`config.mk`:
```
export PLATFORM = ihp-sg13g2
export DESIGN_NAME = ahb_apb_bridge
export DESIGN_NICKNAME = d
export VERILOG_FILES = /design/src/rtl/ahb_apb_bridge.sv
export SDC_FILE = /design/constraint.sdc
export NUM_CORES = 1
export LEC_CHECK = 0
export BUFFER_PORTS_ARGS = -buffer_cell sg13g2_buf_2
export CELL_PAD_IN_SITES_DETAIL_PLACEMENT = 0
export CELL_PAD_IN_SITES_GLOBAL_PLACEMENT = 1
export CORE_UTILIZATION = 35
export DETAILED_ROUTE_END_ITERATION = 16
export GPL_TIMING_DRIVEN = 0
export PLACE_DENSITY = 0.83
export SLEW_MARGIN = 30
export SYNTH_ARGS = -nofsm -noshare
export SYNTH_HDL_FRONTEND = slang
export SYNTH_SLANG_ARGS = --single-unit
```
`constraint.sdc`:
```
create_clock -name hclk -period 3.3 [get_ports hclk]
set_input_delay 0.33 -clock hclk [delete_from_list [all_inputs] [get_ports hclk]]
set_output_delay 0.33 -clock hclk [all_outputs]
set_load 0.1 [all_outputs]
```
`src/rtl/ahb_apb_bridge.sv`:
```
// AHB-to-APB bridge: one APB SETUP/ACCESS per accepted AHB transfer, UART at 0x000-0x3FF, TIMER at 0x400-0x7FF.
// Latency: zero-wait APB returns bridge_ready at cycle 3 after accept; each APB wait state adds a cycle.
// Backpressure: bridge_ready low while busy, no queueing; optional ACCESS timeout under APB_TIMEOUT_EN.
module ahb_apb_bridge #(
  parameter int ADDR_W         = 12,
  parameter int DATA_W         = 32,
  parameter int TIMEOUT_CYCLES = 16
) (
  input  logic              hclk,
  input  logic              hresetn,
  input  logic              bridge_enable,
  input  logic [ADDR_W-1:0] bridge_addr,
  input  logic [1:0]        htrans,
  input  logic              hwrite,
  input  logic [DATA_W-1:0] hwdata,
  output logic [DATA_W-1:0] hrdata,
  output logic              bridge_ready,
  output logic              hresp,
  output logic [ADDR_W-1:0] paddr,
  output logic              pwrite,
  output logic [DATA_W-1:0] pwdata,
  output logic              psel_uart,
  output logic              psel_timer,
  output logic              penable,
  input  logic [DATA_W-1:0] prdata_uart,
  input  logic [DATA_W-1:0] prdata_timer,
  input  logic              pready_uart,
  input  logic              pready_timer,
  input  logic              pslverr
);

  typedef enum logic [2:0] {S_IDLE, S_SETUP, S_ACCESS, S_ERR1, S_ERR2} state_t;

  state_t            r_state;
  state_t            w_next;
  logic [ADDR_W-1:0] r_addr;
  logic              r_write;
  logic [DATA_W-1:0] r_pwdata;
  logic [DATA_W-1:0] r_hrdata;
  logic              w_accept;
  logic              w_unmapped;
  logic              w_sel_timer;
  logic              w_pready;
  logic [DATA_W-1:0] w_prdata;
  logic              w_timeout;
  logic              w_unused;

  // htrans[0] only distinguishes NONSEQ from SEQ, which the bridge treats alike
  assign w_unused    = htrans[0];

  assign w_accept    = (r_state == S_IDLE) & bridge_enable & htrans[1] & bridge_ready;
  assign w_unmapped  = bridge_addr[ADDR_W-1];
  assign w_sel_timer = r_addr[ADDR_W-2];
  assign w_pready    = w_sel_timer ? pready_timer : pready_uart;
  assign w_prdata    = w_sel_timer ? prdata_timer : prdata_uart;

`ifdef APB_TIMEOUT_EN
  logic [4:0] r_cnt;

  // ACCESS cycle counter, restarted for every accepted transfer
  always_ff @(posedge hclk or negedge hresetn) begin
    if (!hresetn)                r_cnt <= '0;
    else if (w_accept)           r_cnt <= '0;
    else if (r_state == S_ACCESS) r_cnt <= r_cnt + 5'd1;
  end

  // last permitted ACCESS cycle; pready in this same cycle still completes normally
  assign w_timeout = (r_cnt == 5'(TIMEOUT_CYCLES - 1));
`else
  // no timeout: ACCESS waits for pready indefinitely (expression is constant false)
  assign w_timeout = (TIMEOUT_CYCLES < 0);
`endif

  // state register
  always_ff @(posedge hclk or negedge hresetn) begin
    if (!hresetn) r_state <= S_IDLE;
    else          r_state <= w_next;
  end

  // next-state logic
  always_comb begin
    w_next = r_state;
    case (r_state)
      S_IDLE:   if (w_accept) w_next = w_unmapped ? S_ERR1 : S_SETUP;
      S_SETUP:  w_next = S_ACCESS;
      S_ACCESS: begin
        if (w_pready)       w_next = pslverr ? S_ERR1 : S_IDLE;
        else if (w_timeout) w_next = S_ERR1;
      end
      S_ERR1:   w_next = S_ERR2;
      S_ERR2:   w_next = S_IDLE;
      default:  w_next = S_IDLE;
    endcase
  end

  // outputs decoded from state; pwdata passes hwdata through during SETUP
  always_comb begin
    psel_uart    = ((r_state == S_SETUP) | (r_state == S_ACCESS)) & ~w_sel_timer;
    psel_timer   = ((r_state == S_SETUP) | (r_state == S_ACCESS)) &  w_sel_timer;
    penable      = (r_state == S_ACCESS);
    bridge_ready = (r_state == S_IDLE) | (r_state == S_ERR2);
    hresp        = (r_state == S_ERR1) | (r_state == S_ERR2);
    pwdata       = (r_state == S_SETUP) ? hwdata : r_pwdata;
    paddr        = r_addr;
    pwrite       = r_write;
    hrdata       = r_hrdata;
  end

  // address-phase capture on accept, data-phase capture in SETUP
  always_ff @(posedge hclk or negedge hresetn) begin
    if (!hresetn) begin
      r_addr   <= '0;
      r_write  <= 1'b0;
      r_pwdata <= '0;
    end else begin
      if (w_accept) begin
        r_addr  <= bridge_addr;
        r_write <= hwrite;
      end
      if (r_state == S_SETUP) r_pwdata <= hwdata;
    end
  end

  // read data updates only on an error-free read completion
  always_ff @(posedge hclk or negedge hresetn) begin
    if (!hresetn)
      r_hrdata <= '0;
    else if ((r_state == S_ACCESS) & w_pready & ~pslverr & ~r_write)
      r_hrdata <= w_prdata;
  end

endmodule

```
# ---- Word-level counts from Yosys, hierarchy flattened
# Index checks and enable logic that the tools add are counted.
dict set report op_classes {
  reduce_logical 2
  bitwise 14
  n_mux 8
  n_eq_ne 6
}
# operator n
set op_table {}
lappend op_table {{2-to-1 mux 32 bit} 2}
lappend op_table {{case mux 3 bit (4 select lines)} 1}
lappend op_table {{AND 1 bit} 8}
lappend op_table {{== test 3 x 2 -> 1 bit (second input constant)} 2}
lappend op_table {{2-to-1 mux 3 bit} 2}
lappend op_table {{2-to-1 mux 2 bit} 2}
lappend op_table {{== test 3 x 1 -> 1 bit (second input constant)} 1}
lappend op_table {{== test 3 bit (second input constant)} 1}
lappend op_table {{logical NOT 3 bit} 1}
lappend op_table {{NOT 1 bit} 3}
lappend op_table {{bitwise OR 1 bit} 3}
lappend op_table {{!= test 2 x 1 -> 1 bit (second input constant)} 1}
lappend op_table {{!= test 2 bit (second input constant)} 1}
lappend op_table {{AND reduction 2 bit} 1}
lappend op_table {{2-to-1 mux 1 bit} 1}
dict set report totals {
  regBits 80
  elab_cells 35
  in_bits 117
  output_inout_bits 82
}

# ---- Depth between registers and ports, before layout
# Gate-level depths: netlist of run 1.
dict set report logic_depth {
  ltp_word 6
  mapped_depth 6
  mapped_depth_nobuf 4
}

# ---- Worst setup path before layout of run 1
# Ideal clock, no wire load.
dict set report synth_timing {
  path_type {register to output}
  startpoint {reg r_addr[10] (netlist: paddr[10])}
  endpoint {out psel_timer}
  stages_incl_launch_ff 5
  slack_ns 1.111
  required_ns 2.970
  path_buffers 2
  t_arrival_ns 1.859
  path_cell_list {dfrbpq_1 buf_16 buf_1 inv_1 nor3_1}
}
dict set report synth_via {
  elab_chain_cells 1
}
# element line
set synth_lines {}
lappend synth_lines {{start, declared} 36} ;# logic [ADDR_W-1:0] r_addr;
lappend synth_lines {{start signal, assigned} 117} ;# r_addr <= bridge_addr;
lappend synth_lines {{AND 1 bit} 99} ;# psel_timer = ((r_state == S_SETUP) | (r_state == S_ACCESS)) & w_sel_timer;
lappend synth_lines {{end, declared} 23} ;# output logic psel_timer,
# Every way passes these cells.

# ---- Final worst setup path of run 1
dict set report layout_timing {
  startpoint {reg r_state[1]}
  endpoint {out pwdata[1]}
}
dict set report layout_via {
  elab_chain_cells 2
}
# element line
set layout_lines {}
lappend layout_lines {{start, declared} 34} ;# state_t r_state;
lappend layout_lines {{start signal, assigned} 77} ;# else r_state <= w_next;
lappend layout_lines {{== test 3 x 1 -> 1 bit} 103} ;# pwdata = (r_state == S_SETUP) ? hwdata : r_pwdata;
lappend layout_lines {{2-to-1 mux 32 bit} --}
lappend layout_lines {{end, declared} 21} ;# output logic [DATA_W-1:0] pwdata,
# Every way passes these cells.

==> impl_metrics.csv, run 1 <==
group,metric,value,unit
synthesis,yosysMostFrequentCell,"mux2_1",
synthesis,syn_avg_cell_area,27.8,um2
synthesis,synth_seq_area_share,61.7,%
grt,antenna_found_initial,0,
critical_path,worst_setup_path_start_kind,"flop",
critical_path,crit_required,2.97,ns
place,portBuffers,197,
timing,tns,0,ns
synthesis,syn-num-nets,345,
synthesis,syn_area,6350,um2
route,drtPass1Iterations,4,
power_and_ir_drop,p_clk_share,10.6,%
clocking,clockRootBuffer,"buf_4",
timing,fmax,496,MHz
clocking,postCtsHoldBufs,0,
clocking,cts-buffers-inserted,17,
place,dp_hpwl,12.3,mm
power_and_ir_drop,power_frac_seq,36.5,%
synthesis,synth_commonest_cells,"mux2_1, dfrbpq_1, buf_2",
route,vias,2500,
cells_and_area,finalNonFillerCells,466,
cells_and_area,syn_to_final_growth,37.1,%
clocking,postCtsSetupBuffers,0,
critical_path,cp_data_arrival_time,1.69,ns
place,placed_cells,449,
timing,slew_headroom,86.8,%
grt,grt_pass1_vias,2969,
critical_path,worstSetupEndpointType,"output pin",
floorplanning,core,17800,um2
clocking,clk_latency,0.33,ns
timing,setup_viol,0,
route,wl_metal2,8.13,mm
route,wl_metal3,6.67,mm
cells_and_area,layout-drive-gt1-share,48.7,%
critical_path,reg2reg_setup_slack,1.52,ns
synthesis,ys_types,21,
hold_path,hp-class,"in2reg",
floorplanning,rows,35,
timing,finalHoldViolCount,0,
floorplanning,ios,199,
route,ant_nets,0,
power_and_ir_drop,power_leakage,633,nW
route,vias_per_cell,5.36,
synthesis,synth_area_leaders,"dfrbpq_1, mux2_1, buf_8",
floorplanning,dieWidth,170,um
critical_path,crit_type,"reg2out",
grt,grt_pass1_wl,21.9,mm
run_status,outcome,"finished, violations left",
timing,layout_min_cycle_time,2.02,ns
route,drt_wl_total,14.8,mm
synthesis,postSynthCellCount,228,
timing,period_share,61.1,%
cells_and_area,finish.instance_area,8700,um2
power_and_ir_drop,pwr-share-comb,53.0,%
cells_and_area,nets,585,
synthesis,yosysTopAreaCellShare,61.7,%
timing,tightestPinTransition,0.331,ns
power_and_ir_drop,power_density,659,nW/um2
timing,rsz0062_at_grt,"no",
power_and_ir_drop,switching_share,45.7,%
clocking,cts.sinks,80,
clocking,cts-htree-levels,4,
clocking,tritoncts,"built",
synthesis,dominantRegCellSynth,"dfrbpq_1",
synthesis,ys_warn_count,1,
place,placed_area,8310,um2
floorplanning,fp.dieArea,28800,um2
clocking,clkSlewWorstSetupHoldPaths,0.03,ns
place,finalWeightedCongestion,0.571,
timing,maxSlewViolCount,0,
power_and_ir_drop,peakVddDrop,4.05,mV
floorplanning,die_h,170,um
clocking,post_cts_resized,0,
cells_and_area,fillers,1010,
route,avgRoutedWirePerCell,31.8,um
route,wl_metal4,21,um
route,drt_iter0_markers,65,
timing,drv_fanout,1,
route,drc_errors,0,
grt,overflow,0,
floorplanning,taps,0,
synthesis,synth_area_leader_cell,"dfrbpq_1",
run_status,violations,"max-fanout violations",
timing,skew,0.00837,ns
synthesis,ys_ff_latch,80,
grt,grt_max_degree,17,
power_and_ir_drop,power,5.74,mW
power_and_ir_drop,netSwitchingPower,2.62,mW
clocking,clockBufferDepth,2,
floorplanning,start_util,35.7,%
cells_and_area,n_antenna_cell,0,
job,maxCapViolations,0,
power_and_ir_drop,internal_power,3.11,mW
critical_path,crit_path_max_fanout,8,
grt,grt_use_total,6.93,%
per-layer routing:
layer | up-vias | track usage [%] | part of all wire (%)
Metal2 | 1145 | 16.7 | 55
Metal1 | 1351 | - | -
Metal4 | 0 | 0 | 0.14
Metal5 | - | 0 | 0
Metal3 | 4 | 11.5 | 45
path summary, 6_finish.rpt:
kind,start,endpoint,depth (start not counted)
min in group asynchronous,hresetn,r_state[2],2
worst max register to register,paddr[10],hrdata[8],8
worst min-delay path,bridge_addr[5],paddr[5],2
worst min register to register,hrdata[18],hrdata[18],1
max in group asynchronous,hresetn,hrdata[11],5
worst max-delay path,r_state[1],pwdata[1],8
power by group through the flow:
stage,clock [mW],sequential [mW],combinational [mW]
floorplan,0,2.99,1.55
global placement,0,2.10,3.02
detailed placement,0,2.10,3.07
CTS,0.624,2.10,3.07
global route,0.663,2.13,3.15
finish,0.606,2.09,3.04
flip-flops by register name, summed over array words and instances (netlist names):
name / count
pwrite: 1
r_pwdata: 32
r_state: 3
hrdata: 32
paddr: 12
cells in the final DEF (no fill, tap or decap):
cell type,n
a21oi_1,2
nor2_1,4
nand2_1,2
inv_1,4
nor3_2,1
nor3_1,3
buf_4,1
o21ai_1,1
buf_16,1
and2_1,1
a21o_1,1
nand3_1,2
nand3b_1,1
buf_1,28
buf_2,202
buf_8,19
nand2b_2,1
dfrbpq_1,80
mux2_2,1
nor4_2,1
xnor2_1,1
mux2_1,109
metrics by stage:
step	worst slack [ns]	hold slack, ns	util, %
floorplan	1.11	0.312	-
global placement	1.73	0.308	45.7
detailed placement	1.47	0.310	46.7
CTS	1.24	0.169	48.9
global route	1.09	0.142	48.9
finish	1.28	0.186	48.9
final cells by class:
cell class              instances  area, um2  area share [%]
flip-flops and latches         80       3920            45.0
multi-input cells             131       2220            25.5
repair buffers                221       1960            22.5
clock buffers                  17        392            4.50
plain buffers                  13        191            2.19
inverters                       4       21.8           0.250
worst max-delay path, stage by stage, from the launching register on:
cell and delay, ns:
dfrbpq_1 0.17, buf_2 0.12, inv_1 0.07, nand3b_1 0.05, buf_1 0.15, buf_2 0.13, buf_1 0.22, mux2_1 0.23
buf_2 0.20
cells by family (layout without fill, tap and decap cells):
logic type                after synthesis  count (layout)  synth area share [%]
muxes                                 110             110                  31.5
DFF                                    80              80                  61.7
buffers and inverters                  17             255                  3.34
and+or+nand+nor                        16              16                  2.57
AOI/OAI and AO/OA                       4               4                 0.629
xor gates and xnor gates                1               1                 0.229
Power figures use the tool's default switching activity.
==> run 2, diff against run 1 <==
- ABC_AREA: not set -> 1
- clock period: 3.3 -> 1.9 ns (I/O delays scaled with it)
==> run 2 against run 1 <==
The run still ends with max-fanout violations unresolved. Hold slack lost 0.10 ns. Utilization grew 1.7 points. Clock power grew to 3.0 times the previous value. Clock-buffer cell count is the same. Via count grew 16%. Non-clock buffer count grew 12. First-iteration DRC count grew 31%. Sequential cell count is the same. Largest power group unchanged. Highest routed layer unchanged.
==> impl_metrics.csv, run 2 <==
group,metric,value,unit
synthesis,syn_area,6870,um2
clocking,clk_latency,0.29,ns
run_status,violations,"max-fanout violations",
timing,layout_min_cycle_time,1.73,ns
critical_path,r2r_end,"hrdata[21]",
clocking,post_cts_resized,0,
clocking,clkSlewWorstSetupHoldPaths,0.03,ns
clocking,cts-buffers-inserted,17,
route,wl_metal3,7.57,mm
floorplanning,die_h,175,um
hold_path,hp-class,"in2reg",
synthesis,postSynthCellCount,307,
cells_and_area,syn_to_final_growth,40.1,%
floorplanning,core,19000,um2
hold_path,hold_end,"paddr[10]",
critical_path,crit_required,1.71,ns
critical_path,reg2regPathDepth,9,
synthesis,syn_avg_cell_area,22.4,um2
cells_and_area,nets,670,
place,portBuffers,197,
grt,antenna_found_initial,0,
grt,grt_pass1_wl,24.8,mm
route,drc_errors,0,
timing,drv_fanout,1,
timing,slew_headroom,89.6,%
route,avgRoutedWirePerCell,30.3,um
clocking,clockBufferDepth,2,
route,vias,2909,
grt,grt_pass1_vias,3379,
synthesis,yosysTopAreaCellShare,57.1,%
synthesis,syn-num-nets,424,
synthesis,synth_seq_area_share,57.1,%
timing,fmax,578,MHz
hold_path,hold_start,"bridge_addr[10]",
timing,finalHoldViolCount,0,
critical_path,crit_type,"reg2out",
floorplanning,fp.dieArea,30700,um2
clocking,postCtsSetupBuffers,0,
critical_path,crit_path_max_fanout,8,
floorplanning,taps,0,
synthesis,ys_warn_count,1,
place,placed_area,8870,um2
timing,maxSlewViolCount,0,
clocking,tritoncts,"built",
hold_path,hold_depth,3,
cells_and_area,layout-drive-gt1-share,54.3,%
place,dp_hpwl,13.9,mm
floorplanning,ios,199,
critical_path,cp_data_arrival_time,1.54,ns
run_status,outcome,"finished, violations left",
grt,grt_max_degree,17,
route,drt_wl_total,16.7,mm
timing,period_share,91.0,%
cells_and_area,final_cell_mix,"buf_2, dfrbpq_1, mux2_1, nand2_2, buf_1",
clocking,postCtsHoldBufs,0,
power_and_ir_drop,power_leakage,664,nW
cells_and_area,n_antenna_cell,0,
floorplanning,rows,36,
critical_path,reg2reg_setup_slack,0.53,ns
timing,tns,0,ns
synthesis,yosysMostFrequentCell,"dfrbpq_1",
clocking,cts.sinks,80,
clocking,clockRootBuffer,"buf_8",
power_and_ir_drop,peakVddDrop,13.9,mV
cells_and_area,finish.instance_area,9620,um2
critical_path,worstSetupEndpointType,"output pin",
timing,setup_viol,0,
synthesis,synth_area_leader_cell,"dfrbpq_1",
synthesis,synth_area_leaders,"dfrbpq_1, mux2_1, nand2_2",
route,drt_iter0_markers,85,
grt,overflow,0,
route,ant_nets,0,
route,wl_metal2,9.00,mm
synthesis,ys_ff_latch,80,
clocking,cts-htree-levels,4,
synthesis,synth_commonest_cells,"dfrbpq_1, mux2_1, nand2_2",
critical_path,reg2reg_from,"r_state[1]",
timing,tightestPinTransition,0.260,ns
synthesis,ys_types,22,
cells_and_area,fillers,1102,
power_and_ir_drop,power,11.3,mW
cells_and_area,layout_commonest_cell,"buf_2",
critical_path,crit_path_start,"r_state[0]",
cells_and_area,finish.utilization,50.6,%
synthesis,dominantRegCellSynth,"dfrbpq_1",
floorplanning,start_util,36.1,%
route,vias_per_cell,5.28,
power_and_ir_drop,power_density,1170,nW/um2
route,drtPass1Iterations,4,
grt,grt_use_total,7.32,%
critical_path,worst_setup_path_start_kind,"flop",
timing,rsz0062_at_grt,"no",
route,wl_metal4,117,um
timing,skew,0.00396,ns
job,maxCapViolations,0,
place,finalWeightedCongestion,0.565,
floorplanning,dieWidth,175,um
run 2: cell count changes after synthesis, sizes merged, moves of 2 or more:
| cell | delta |
|---|---|
| mux2 | -34 |
| nand3 | +33 |
| buf | +6 |
| nand2 | +72 |
| nor3 | -2 |
| nor2 | +3 |
| inv | +2 |
run 2: stage by stage:
stage / hold slack (ns) / instances / setup slack [ns]
2_1_floorplan: 0.287 / 307 / 0.290
3_3_place_gp: 0.277 / 504 / 0.486
3_5_place_dp: 0.277 / 534 / 0.455
4_1_cts: 0.0750 / 551 / 0.140
5_1_grt: 0.0685 / 551 / 0.0319
6_report: 0.0828 / 551 / 0.170
run 2: how the worst max path moves through the flow:
stage	endpoint	slack (ns)
finish	pwdata[29]	0.17
global route	pwdata[29]	0.03
CTS	pwdata[3]	0.14
detailed placement	pwdata[3]	0.45
global placement	hrdata[15]	0.49
floorplan	psel_uart	0.29
run 2: where the power goes:
part	internal [mW]	switching [mW]
clock network	1.26	0.530
logic	1.44	4.31
registers	3.45	0.265
run 2: per-layer routing:
layer   GRT usage (%)  share of wire [%]  up-vias
Metal5              0                  0        -
Metal4              0               0.70        0
Metal3           12.4                 45       20
Metal2           17.3                 54     1301
Metal1              -                  -     1588
run 2: cells by family after synthesis:
logic type / count (synthesis) / synth area share, %
flip-flops: 80 / 57.1
AND/OR/NAND/NOR: 122 / 17.8
multiplexers: 76 / 20.1
AO/OA/AOI/OAI: 4 / 0.581
buffers and inverters: 25 / 4.49
run 2: critical path, cell delays in order (launching register included):
cell and delay, ns:
dfrbpq_1 0.21, inv_1 0.07, nor2_2 0.08, nand2_2 0.14, buf_2 0.13, buf_1 0.19, mux2_1 0.20, buf_2 0.23
run 2: final cells by class:
cell class	count	area (um2)	share of cell area, %
Sequential cell	80	3920	40.7
Multi-Input combinational cell	202	2640	27.4
Timing Repair Buffer	227	2000	20.8
Clock buffer	17	749	7.79
Buffer	19	261	2.72
Inverter	6	47.2	0.490
